File: src/rtl/uart_rx_if.sv
// Serial-receive bus: line and oversample tick in, decoded word out.
// rx_done_tick is a one-cycle valid with no ready; rx_dout/frame_err are meaningful while it is high and held after.
interface uart_rx_if #(
  parameter int DBIT = 8
);
  logic            rx;
  logic            s_tick;
  logic [DBIT-1:0] rx_dout;
  logic            rx_done_tick;
  logic            frame_err;
  logic [1:0]      dbg_state;

  modport master (
    output rx, s_tick,
    input  rx_dout, rx_done_tick, frame_err, dbg_state
  );

  modport slave (
    input  rx, s_tick,
    output rx_dout, rx_done_tick, frame_err, dbg_state
  );
endinterface

File: src/rtl/uart_rx.sv
// 16x-oversampled UART receiver: samples mid-bit, delivers each word with a
// one-cycle done pulse and a stop-bit framing-error flag.
module uart_rx #(
  parameter int DBIT    = 8,
  parameter int SB_TICK = 16
) (
  input  logic     clk,
  input  logic     reset,
  uart_rx_if.slave bus
);
  localparam int NW = (DBIT > 1) ? $clog2(DBIT) : 1;
  localparam logic [4:0]    SB_LAST  = 5'(SB_TICK - 1);
  localparam logic [NW-1:0] BIT_LAST = NW'(DBIT - 1);

  typedef enum logic [1:0] {
    IDLE  = 2'd0,
    START = 2'd1,
    DATA  = 2'd2,
    STOP  = 2'd3
  } state_t;

  state_t          state_q, state_d;
  logic [4:0]      s_cnt_q, s_cnt_d;
  logic [NW-1:0]   n_cnt_q, n_cnt_d;
  logic [DBIT-1:0] shreg_q, shreg_d;
  logic [DBIT-1:0] rx_dout_q, rx_dout_d;
  logic            done_q, done_d;
  logic            ferr_q, ferr_d;
  logic            rx_meta_q, rx_meta_d;
  logic            rx_s_q, rx_s_d;

  // State register; sync flops reset high so a reset never looks like a start bit.
  always_ff @(posedge clk) begin
    if (reset) begin
      state_q   <= IDLE;
      s_cnt_q   <= '0;
      n_cnt_q   <= '0;
      shreg_q   <= '0;
      rx_dout_q <= '0;
      done_q    <= 1'b0;
      ferr_q    <= 1'b0;
      rx_meta_q <= 1'b1;
      rx_s_q    <= 1'b1;
    end else begin
      state_q   <= state_d;
      s_cnt_q   <= s_cnt_d;
      n_cnt_q   <= n_cnt_d;
      shreg_q   <= shreg_d;
      rx_dout_q <= rx_dout_d;
      done_q    <= done_d;
      ferr_q    <= ferr_d;
      rx_meta_q <= rx_meta_d;
      rx_s_q    <= rx_s_d;
    end
  end

  // Next-state and datapath counters.
  always_comb begin
    state_d   = state_q;
    s_cnt_d   = s_cnt_q;
    n_cnt_d   = n_cnt_q;
    shreg_d   = shreg_q;
    rx_meta_d = bus.rx;
    rx_s_d    = rx_meta_q;
    case (state_q)
      IDLE: begin
        if (!rx_s_q) begin
          state_d = START;
          s_cnt_d = '0;
        end
      end
      START: begin
        if (bus.s_tick) begin
          if (s_cnt_q == 5'd7) begin
            if (!rx_s_q) begin
              state_d = DATA;
              s_cnt_d = '0;
              n_cnt_d = '0;
            end else begin
              state_d = IDLE;
            end
          end else begin
            s_cnt_d = s_cnt_q + 5'd1;
          end
        end
      end
      DATA: begin
        if (bus.s_tick) begin
          if (s_cnt_q == 5'd15) begin
            s_cnt_d = '0;
            shreg_d = {rx_s_q, shreg_q[DBIT-1:1]};
            if (n_cnt_q == BIT_LAST) state_d = STOP;
            else                     n_cnt_d = n_cnt_q + NW'(1);
          end else begin
            s_cnt_d = s_cnt_q + 5'd1;
          end
        end
      end
      STOP: begin
        if (bus.s_tick) begin
          if (s_cnt_q == SB_LAST) state_d = IDLE;
          else                    s_cnt_d = s_cnt_q + 5'd1;
        end
      end
      default: state_d = IDLE;
    endcase
  end

  // Outputs are captured on the stop-sample tick and presented one clk later.
  always_comb begin
    done_d    = (state_q == STOP) && bus.s_tick && (s_cnt_q == SB_LAST);
    rx_dout_d = done_d ? shreg_q : rx_dout_q;
    ferr_d    = done_d ? ~rx_s_q : ferr_q;
  end

  assign bus.rx_dout      = rx_dout_q;
  assign bus.rx_done_tick = done_q;
  assign bus.frame_err    = ferr_q;
  assign bus.dbg_state    = state_q;
endmodule

File: src/flat_wrapper.sv
// flat-port wrapper written by rule: the top's interface ports become plain ports
module uart_rx_flat 
#(
  parameter int DBIT    = 8,
  parameter int SB_TICK = 16
)
  (clk, reset, bus_rx, bus_s_tick, bus_rx_dout, bus_rx_done_tick, bus_frame_err, bus_dbg_state);
  uart_rx_if #(.DBIT(DBIT)) bus_i ();
  input  logic clk;
  input  logic reset;
  input wire logic [$bits(bus_i.rx)-1:0] bus_rx;
  input wire logic [$bits(bus_i.s_tick)-1:0] bus_s_tick;
  output wire logic [$bits(bus_i.rx_dout)-1:0] bus_rx_dout;
  output wire logic [$bits(bus_i.rx_done_tick)-1:0] bus_rx_done_tick;
  output wire logic [$bits(bus_i.frame_err)-1:0] bus_frame_err;
  output wire logic [$bits(bus_i.dbg_state)-1:0] bus_dbg_state;
  assign bus_i.rx = bus_rx;
  assign bus_i.s_tick = bus_s_tick;
  assign bus_rx_dout = bus_i.rx_dout;
  assign bus_rx_done_tick = bus_i.rx_done_tick;
  assign bus_frame_err = bus_i.frame_err;
  assign bus_dbg_state = bus_i.dbg_state;
  uart_rx #(.DBIT(DBIT), .SB_TICK(SB_TICK)) u_core (.clk(clk), .reset(reset), .bus(bus_i));
endmodule
File: config.mk
export PLATFORM = asap7
export DESIGN_NAME = uart_rx_flat
export DESIGN_NICKNAME = d
export VERILOG_FILES = /design/src/rtl/uart_rx_if.sv /design/src/rtl/uart_rx.sv /design/src/flat_wrapper.sv
export SDC_FILE = /design/constraint.sdc
export NUM_CORES = 1
export LEC_CHECK = 0
export ABC_AREA = 1
export BUFFER_PORTS_ARGS = -buffer_cell BUFx2_ASAP7_75t_R
export CELL_PAD_IN_SITES_DETAIL_PLACEMENT = 1
export CELL_PAD_IN_SITES_GLOBAL_PLACEMENT = 1
export CORE_MARGIN = 1.5
export CORE_UTILIZATION = 44
export CORNER = BC
export CTS_BUF_LIST = BUFx8_ASAP7_75t_R
export DETAILED_ROUTE_END_ITERATION = 7
export PLACE_DENSITY_LB_ADDON = 0.1
export SYNTH_ARGS = -nofsm -noshare
export SYNTH_HDL_FRONTEND = slang
export SYNTH_SLANG_ARGS = --single-unit
export TNS_END_PERCENT = 100
File: constraint.sdc
# times in ps, capacitances in fF
create_clock -name clk -period 179 [get_ports clk]
set_clock_uncertainty 20 [all_clocks]
set_input_delay 17.9 -clock clk [delete_from_list [all_inputs] [get_ports clk]]
set_output_delay 17.9 -clock clk [all_outputs]
set_load 5 [all_outputs]
==> results of run 1 <==
[flip-flops by register name, indices dropped and copies added, names as in the netlist]
register	cells
u_core.rx_s_q	1
u_core.bus.frame_err	1
u_core.bus.dbg_state	2
u_core.rx_meta_q	1
u_core.s_cnt_q	5
u_core.n_cnt_q	3
u_core.shreg_q	8
u_core.bus.rx_dout	8
u_core.bus.rx_done_tick	1
[how the worst max path moves through the flow]
stage               depth (start not counted)               startpoint  slack (ps)               endpoint
global route                                8  u_core.bus.dbg_state[1]          -7      u_core.n_cnt_q[2]
finish                                      7  u_core.bus.dbg_state[1]          -1      u_core.n_cnt_q[2]
CTS                                         7        u_core.s_cnt_q[0]        0.02      u_core.shreg_q[7]
detailed placement                          6        u_core.s_cnt_q[3]         -16  u_core.bus.rx_dout[2]
floorplan                                   7        u_core.s_cnt_q[2]         -12      u_core.shreg_q[7]
global placement                            6        u_core.s_cnt_q[3]         -11  u_core.bus.rx_dout[3]
[critical path, stage by stage, from the launching register on]
cell,delay (ps)
DFFHQNx1,38
BUFx6f,19
XOR2x2,30
NAND3x1,10
NOR2x2,14
BUFx3,16
NAND3x1,8
AOI21x1,10
[report_power, final]
group	switching (W)	internal, W	leakage (nW)
registers	0.00000261	0.000258	4.93
clock network	0.0000965	0.000154	0.962
logic	0.0000544	0.0000377	20.0
total	0.000154	0.000450	25.9
[logic make-up (layout without fill, tap and decap cells)]
logic type	after synthesis	after routing	share of synthesized area, %
compound gates	53	53	23.2
xor+xnor	5	5	3.07
buf+inv	45	116	11.3
flops	30	30	33.5
simple gates	70	71	28.9
[synthesized netlist by cell type, types with 3 or more instances]
| master | instances | share of area, % |
|---|---|---|
| AND2x2 | 11 | 3.7 |
| NAND2x1 | 19 | 6.4 |
| NAND3x1 | 10 | 6.1 |
| AO21x1 | 5 | 1.7 |
| BUFx6f | 5 | 2.8 |
| INVx1 | 35 | 5.9 |
| NOR2x2 | 3 | 1.7 |
| OAI21x1 | 25 | 11 |
| NOR2x1 | 15 | 5.0 |
| NAND2x2 | 3 | 1.7 |
| AOI21x1 | 22 | 9.8 |
| DFFHQNx1 | 30 | 34 |
| XOR2x2 | 4 | 2.5 |
[layer usage]
layer | global-route usage, % | vias up | routed length (µm)
M3 | 13.7 | 45 | 289
M6 | 0 | 0 | 0
M7 | 0 | - | 0
M2 | 12.9 | 1035 | 209
M4 | 1.69 | 16 | 19
M5 | 1.82 | 0 | 14
M1 | - | 781 | -
[final cells by class]
cell class,instances,area (µm²)
clock buffers,6,1.05
clock inverters,1,0.0729
fillers,438,23.2
inverters,38,1.91
multi-input cells,129,14.9
flip-flops and latches,30,8.76
well taps,56,1.63
repair buffers,71,6.50
[timing repair]
action                                  4_1_cts  5_1_grt
pin swaps                                     8       19
setup buffers                                11        5
resized for setup                             3        6
hold endpoints to repair                     10        0
endpoints found under the setup margin       25       27
hold buffers                                  5        0
gates cloned                                  1        1
[stage by stage]
step | total power [W] | worst slack (ps)
2_1_floorplan | 0.000337 | -12.4
3_3_place_gp | 0.000352 | -11.2
3_5_place_dp | 0.000354 | -16.2
4_1_cts | 0.000604 | 0.0203
5_1_grt | 0.000618 | -6.50
6_report | 0.000603 | -1.29
==> out/qor.yml, run 1 <==
status: "complete, but fails checks"
violations: "setup timing"
clk_path_buf_depth: 2
rsz0062_at_grt: "yes"
r2r_end: "u_core.n_cnt_q[2]"
yosysWarnings: 1
clk_latency_ps: 35
cp_data_required_time_ps: 184
maxSlewViolCount: 0
globalplace.congestion: 0.521
synth_cell_types: 25
cap_viol_max_count: 0
synth_ff_type: "DFFHQNx1"
min_path_type: "in -> reg"
crit_type: "reg -> reg"
tightest_slew_ps: 105
cts_made_buffers: 5
first_global_vias: 1927
holdPathStages: 4
core_area_um2: 58.0
crit_path_start_kind: "flip-flop"
firstDrtPassIters: 2
layout-drive-gt1-share_pct: 42.2
final_common_cell: "BUFx3"
ant_nets: 0
cts_num_sinks: 30
relSlewSlack_pct: 67.3
fin_cells: 331
die_w_um: 10.7
r2r-start: "u_core.bus.dbg_state[1]"
routed_wl_um: 533
cp-end-kind: "flip-flop"
cts_max_level: 2
most-common-layout-cells: "41 x BUFx3, 33 x INVx1, 29 x DFFHQNx1"
placed_cell_area_um2: 31.3
tns_ps: -2.21
min_to: "u_core.s_cnt_q[0]"
r2r_slack_ps: -1
n_antenna_cell: 0
synth_nets: 207
die_y_um: 10.7
grt-ovfl-total: 0
cts-root-buf: "BUFx8"
ios: 16
worst_slack_ps: -1.29
hold_start: "reset"
p_leak_nw: 25.9
syn-instance-count: 203
drtIter0Drc: 22
synthesis.area_um2: 26.1
fin_util_pct: 60.1
wl_per_cell_um: 1.61
num_rows: 28
layout.nets: 279
io_buffers: 15
ys_ff_latch: 30
final_area_um2: 34.8
dp_hpwl_um: 390
ir_drop_v: 0.00575
rr_worst_depth: 7
post-route-min-period_ps: 180
vias: 1877
ys_seq_area_share_pct: 33.5
track_usage_pct: 6.27
path_clk_slew_ps: 11
die-area_um2: 115
grt_max_degree: 20
syn_to_final_growth_pct: 33.4
async_flop_share_pct: 0
p_per_area_mw_per_mm2: 17300
cts_tree: "built"
arrival_ps: 185
placedCellCount: 301
avgSynthCellArea_um2: 0.129
fmax_mhz: 5550
crit_fanout: 7
grt_pass1_wl_um: 902
hold_viol: 0
fin_hold_ws_ps: 4.53
vias_per_cell: 5.67
finalSetupViolCount: 4
drcViolationCount: 0
fin_crit_sh_pct: 101
initial_core_util_pct: 45.0
No activity file was read; power rests on OpenSTA's default activity.
==> run 2: changes to the inputs <==
--- a/config.mk
+++ b/config.mk
@@ -6,9 +6,11 @@
 export NUM_CORES = 1
 export LEC_CHECK = 0
 export ABC_AREA = 1
+export ABC_CLOCK_PERIOD_IN_PS = 179
 export BUFFER_PORTS_ARGS = -buffer_cell BUFx2_ASAP7_75t_R
 export CELL_PAD_IN_SITES_DETAIL_PLACEMENT = 1
 export CELL_PAD_IN_SITES_GLOBAL_PLACEMENT = 1
+export CORE_ASPECT_RATIO = 0.9
 export CORE_MARGIN = 1.5
 export CORE_UTILIZATION = 44
 export CORNER = BC
==> out/qor.yml, run 2 (synthesis gave the netlist of run 1 again) <==
final_common_cell: "BUFx3"  # unchanged
min_path_type: "in -> reg"  # unchanged
rr_worst_depth: 6  # was 7
vias_per_cell: 5.67  # about the same
cp_cell_sequence: "NOR2x2 -> NAND2x2 -> OR4x2 -> BUFx6f -> AND2x2 -> NOR2x1"  # was BUFx6f -> XOR2x2 -> NAND3x1 -> NOR2x2 -> BUFx3 -> NAND3x1 -> AOI21x1
clk_latency_ps: 36  # was 35 ps
relSlewSlack_pct: 84.0  # was 67.3%
fmax_mhz: 5540  # was 5550 MHz
clk_path_buf_depth: 2  # unchanged
finalSetupViolCount: 7  # was 4
hold_viol: 0  # unchanged
n_antenna_cell: 0  # unchanged
fin_hold_ws_ps: 0.931  # was 4.53 ps
initial_core_util_pct: 45.9  # was 45.0%
routed_wl_um: 497  # was 533 µm
cts_max_level: 2  # unchanged
cp-end-kind: "flip-flop"  # unchanged
status: "complete, but fails checks"  # unchanged
maxSlewViolCount: 0  # unchanged
r2r_end: "u_core.bus.rx_dout[1]"  # was u_core.n_cnt_q[2]
ios: 16  # unchanged
cts_made_buffers: 5  # unchanged
worst_slack_ps: -1.34  # was -1.29 ps
most-common-layout-cells: "39 x BUFx3, 34 x INVx1, 29 x DFFHQNx1"  # was 41 x BUFx3, 33 x INVx1, 29 x DFFHQNx1
grt-ovfl-total: 0  # unchanged
ant_nets: 0  # unchanged
violations: "setup timing"  # unchanged
grt_pass1_wl_um: 823  # was 902 µm
dp_hpwl_um: 383  # was 390 µm
r2r-start: "u_core.s_cnt_q[1]"  # was u_core.bus.dbg_state[1]
max_stage_delay_ps: 46  # was 38 ps
die_y_um: 10.3  # was 10.7 µm
crit_path_start_kind: "flip-flop"  # unchanged
min_to: "u_core.rx_s_q"  # was u_core.s_cnt_q[0]
cp_num_buf_inv: 1  # was 2
ir_drop_v: 0.00508  # was 0.00575 V
grt_max_degree: 12  # was 20
core_area_um2: 56.9  # was 58.0 µm²
p_leak_nw: 25.1  # was 25.9 nW
dr_wl_m3_um: 255  # was 289 µm
p_per_area_mw_per_mm2: 17900  # was 17300 mW/mm²
cp_top_family: "simple AND/OR/NAND/NOR gates"  # was flip-flops
layout.nets: 274  # was 279
dpl_worst_slack_ps: -8.56  # was -16.2 ps
rsz0062_at_grt: "yes"  # unchanged
arrival_ps: 189  # was 185 ps
final_area_um2: 34.3  # was 34.8 µm²
io_buffers: 15  # unchanged
syn_to_final_growth_pct: 31.3  # was 33.4%
cts_num_sinks: 30  # unchanged
num_rows: 26  # was 28
m2Wirelength_um: 205  # was 209 µm
layout-drive-gt1-share_pct: 40.2  # was 42.2%
firstDrtPassIters: 2  # unchanged
die-area_um2: 115  # about the same
placed_cell_area_um2: 31.2  # was 31.3 µm²
first_global_vias: 1793  # was 1927
drtIter0Drc: 6  # was 22
holdPathStages: 4  # unchanged
fin_crit_sh_pct: 101  # about the same
post-route-min-period_ps: 180  # about the same
globalplace.congestion: 0.521  # about the same
path_clk_slew_ps: 11  # about the same
r2r_slack_ps: -1  # about the same
crit_fanout: 7  # unchanged
cp_data_required_time_ps: 188  # was 184 ps
m4WireLength_um: 25  # was 19 µm
track_usage_pct: 5.58  # was 6.27%
wl_per_cell_um: 1.54  # was 1.61 µm
drcViolationCount: 0  # unchanged
crit_type: "reg -> reg"  # unchanged
cts-root-buf: "BUFx8"  # unchanged
vias: 1830  # was 1877
die_w_um: 11.1  # was 10.7 µm
critPathSlowestCell: "DFFHQNx2"  # was DFFHQNx1
cts_tree: "built"  # unchanged
hold_start: "reset"  # unchanged
cap_viol_max_count: 0  # unchanged
tightest_slew_ps: 51.3  # was 105 ps
run 2: where the power goes:
part           switching (W)  leakage (nW)  internal [W]
Clock               0.000103          1.01      0.000156
Sequential        0.00000270          4.93      0.000258
Combinational      0.0000542          19.2     0.0000396
Total               0.000160          25.1      0.000454
run 2: worst register-to-register path, stage by stage, from the launching register on:
cell,delay (ps)
DFFHQNx2,46
NOR2x2,15
NAND2x2,11
OR4x2,39
BUFx6f,18
AND2x2,17
NOR2x1,7
run 2: metal layers:
layer	part of all wire, %	GRT usage (%)	up-vias
M7	0	0	-
M6	0	0	0
M5	2.0	1.52	0
M4	5.0	2.18	12
M3	51	11.2	49
M2	41	12.0	999
M1	-	-	770
run 2: area by class of cell:
class                   instances  area, µm²
flip-flops and latches         30       8.76
inverters                      38       1.90
clock buffers                   6       1.05
well taps                      52       1.52
multi-input cells             128       14.8
repair buffers                 67       6.08
clock inverters                 2      0.146
fillers                       424       22.6
run 2: how the worst max path moves through the flow:
| stage | from | slack, ps | depth (start not counted) | endpoint |
|---|---|---|---|---|
| 3_5_place_dp | u_core.s_cnt_q[3] | -9 | 6 | u_core.bus.rx_dout[1] |
| 3_3_place_gp | u_core.s_cnt_q[3] | -7 | 6 | u_core.bus.rx_dout[2] |
| 5_1_grt | u_core.bus.dbg_state[1] | -5 | 7 | u_core.n_cnt_q[2] |
| 2_1_floorplan | u_core.s_cnt_q[2] | -12 | 7 | u_core.shreg_q[7] |
| 4_1_cts | u_core.s_cnt_q[1] | -0.6 | 6 | u_core.bus.rx_dout[1] |
| 6_report | u_core.s_cnt_q[1] | -1 | 6 | u_core.bus.rx_dout[1] |
run 2: metrics by stage:
| stage | util [%] | TNS (ps) | std cells | power, W |
|---|---|---|---|---|
| floorplan | - | -149 | 203 | 0.000337 |
| global placement | 54.9 | -47.5 | 297 | 0.000356 |
| detailed placement | 54.9 | -72.5 | 297 | 0.000357 |
| CTS | 58.4 | -1.37 | 314 | 0.000613 |
| global route | 60.3 | -42.9 | 323 | 0.000628 |
| finish | 60.3 | -5.53 | 323 | 0.000613 |
run 2: timing repair:
item                                    CTS  global route
hold endpoints to repair                 16             0
resized for setup                         3             7
setup buffers                             3             9
gates cloned                              1             0
hold buffers                              5             0
pin swaps                                 2            12
endpoints found under the setup margin    8            24
==> run 3: changes to the inputs <==
--- a/config.mk
+++ b/config.mk
@@ -12,9 +12,8 @@
 export CELL_PAD_IN_SITES_GLOBAL_PLACEMENT = 1
 export CORE_ASPECT_RATIO = 0.9
 export CORE_MARGIN = 1.5
-export CORE_UTILIZATION = 44
+export CORE_UTILIZATION = 43
 export CORNER = BC
-export CTS_BUF_LIST = BUFx8_ASAP7_75t_R
 export DETAILED_ROUTE_END_ITERATION = 7
 export PLACE_DENSITY_LB_ADDON = 0.1
 export SYNTH_ARGS = -nofsm -noshare
==> out/qor.yml, run 3 (synthesis gave the netlist of run 1 again) <==
grt_pass1_wl_um: 855  # was 823 µm
syn_to_final_growth_pct: 30.6  # was 31.3%
maxSlewViolCount: 0  # unchanged
cts_tree: "built"  # unchanged
min_path_type: "in -> reg"  # unchanged
worst_slack_ps: -2.70  # was -1.34 ps
crit_type: "reg -> reg"  # unchanged
cts-root-buf: "BUFx2"  # was BUFx8
die_w_um: 11.2  # was 11.1 µm
die_y_um: 10.4  # was 10.3 µm
crit_path_start_kind: "flip-flop"  # unchanged
n_antenna_cell: 0  # unchanged
p_per_area_mw_per_mm2: 15900  # was 17900 mW/mm²
num_rows: 26  # unchanged
die-area_um2: 117  # was 115 µm²
cp_top_family: "simple AND/OR/NAND/NOR gates"  # unchanged
initial_core_util_pct: 45.6  # was 45.9%
hold_viol: 0  # unchanged
p_leak_nw: 24.8  # was 25.1 nW
dp_hpwl_um: 383  # about the same
final_area_um2: 34.1  # was 34.3 µm²
final.fill_count: 433  # was 424
tightest_slew_ps: 50.9  # was 51.3 ps
routed_wl_um: 508  # was 497 µm
drcViolationCount: 0  # unchanged
dpl_worst_slack_ps: -9.88  # was -8.56 ps
relSlewSlack_pct: 84.1  # was 84.0%
layout-drive-gt1-share_pct: 41.6  # was 40.2%
cts_num_sinks: 30  # unchanged
cap_viol_max_count: 0  # unchanged
post-route-min-period_ps: 182  # was 180 ps
p_total_w: 0.000542  # was 0.000613 W
swShare_pct: 27.6  # was 26.0%
drtIter0Drc: 34  # was 6
placedCellCount: 297  # unchanged
io_buffers: 15  # unchanged
track_usage_pct: 5.68  # was 5.58%
pwr-share-comb_pct: 18.0  # was 15.3%
ant_nets: 0  # unchanged
rsz0062_at_grt: "yes"  # unchanged
cp_data_required_time_ps: 187  # was 188 ps
ir_drop_v: 0.00336  # was 0.00508 V
placed_cell_area_um2: 31.1  # was 31.2 µm²
firstDrtPassIters: 2  # unchanged
power_frac_seq_pct: 47.6  # was 42.5%
clk_path_buf_depth: 2  # unchanged
cp-end-kind: "flip-flop"  # unchanged
cp_cell_sequence: "NOR2x1 -> NAND3x1 -> NAND2x1 -> NAND2x1 -> NAND3x1 -> AOI21x1"  # was NOR2x2 -> NAND2x2 -> OR4x2 -> BUFx6f -> AND2x2 -> NOR2x1
clk_latency_ps: 37  # was 36 ps
most-common-layout-cells: "39 x BUFx3, 33 x INVx1, 29 x DFFHQNx1"  # was 39 x BUFx3, 34 x INVx1, 29 x DFFHQNx1
fin_cells: 326  # was 323
ios: 16  # unchanged
first_global_vias: 1866  # was 1793
vias: 1827  # was 1830
grt_max_degree: 12  # unchanged
max_stage_delay_ps: 43  # was 46 ps
cts_max_level: 2  # unchanged
status: "complete, but fails checks"  # unchanged
critPathSlowestCell: "DFFHQNx1"  # was DFFHQNx2
violations: "setup timing"  # unchanged
wl_per_cell_um: 1.56  # was 1.54 µm
path_clk_slew_ps: 23  # was 11 ps
fin_crit_sh_pct: 102  # was 101%
r2r_slack_ps: -3  # was -1 ps
core_area_um2: 57.2  # was 56.9 µm²
arrival_ps: 189  # about the same
fin_hold_ws_ps: 6.13  # was 0.931 ps
globalplace.congestion: 0.528  # was 0.521
layout.nets: 277  # was 274
vias_per_cell: 5.60  # was 5.67
clockPowerShare_pct: 34.4  # was 42.2%
final_common_cell: "BUFx3"  # unchanged
cts_made_buffers: 5  # unchanged
p_int_w: 0.000392  # was 0.000454 W
grt-ovfl-total: 0  # unchanged
crit_fanout: 5  # was 7
fmax_mhz: 5500  # was 5540 MHz
finalSetupViolCount: 9  # was 7
cp_num_buf_inv: 0  # was 1
p_sw_w: 0.000150  # was 0.000160 W
## run 3: cell type report
| type | instances | area, µm² | share of cell area (%) |
|---|---|---|---|
| well taps | 52 | 1.52 | 4.45 |
| multi-input cells | 128 | 14.8 | 43.3 |
| flip-flops and latches | 30 | 8.76 | 25.7 |
| clock buffers | 8 | 0.787 | 2.31 |
| inverters | 38 | 1.91 | 5.61 |
| repair buffers | 70 | 6.34 | 18.6 |
## run 3: path summary, 6_finish.rpt
| path | cells past startpoint | start | end |
|---|---|---|---|
| min reg2reg | 1 | u_core.rx_meta_q | u_core.rx_s_q |
| max reg2reg | 6 | u_core.s_cnt_q[3] | u_core.s_cnt_q[4] |
| min | 5 | bus_s_tick | u_core.bus.rx_dout[0] |
| max | 6 | u_core.s_cnt_q[3] | u_core.s_cnt_q[4] |
## run 3: power by group through the flow
stage	sequential, W	clock, W	combinational [W]
2_1_floorplan	0.000269	0	0.0000678
3_3_place_gp	0.000268	0	0.0000865
3_5_place_dp	0.000269	0	0.0000877
4_1_cts	0.000258	0.000188	0.0000952
5_1_grt	0.000258	0.000196	0.000102
6_report	0.000258	0.000186	0.0000973
## run 3: stage by stage
step	util [%]	TNS, ps
CTS	58.0	-16.1
finish	59.5	-18.3
floorplan	-	-149
detailed placement	54.3	-84.4
global placement	54.3	-53.8
global route	59.5	-121
## run 3: tightest hold or removal path, delay by kind of cell
| family | cells | cell delay, ps |
|---|---|---|
| buf+inv | 3 | 35 |
| simple gates | 1 | 16 |
| compound gates | 1 | 7 |
## run 3: metal layers
| layer | share of wire, % | global-route usage, % | routed length, µm | vias up |
|---|---|---|---|---|
| M6 | 0 | 0 | 0 | 0 |
| M4 | 5.9 | 1.88 | 30 | 14 |
| M3 | 51 | 11.7 | 260 | 53 |
| M5 | 1.6 | 1.26 | 8 | 0 |
| M2 | 41 | 12.5 | 208 | 984 |
| M7 | 0 | 0 | 0 | - |
| M1 | - | - | - | 776 |
## run 3: timing repair
item                       CTS  global route
cloned                       1             1
hold endpoints to repair    16             0
setup buffers                7             7
setup endpoints to repair   14            27
hold buffers                 7             0
pin swaps                    2            17
resized for setup            6            10
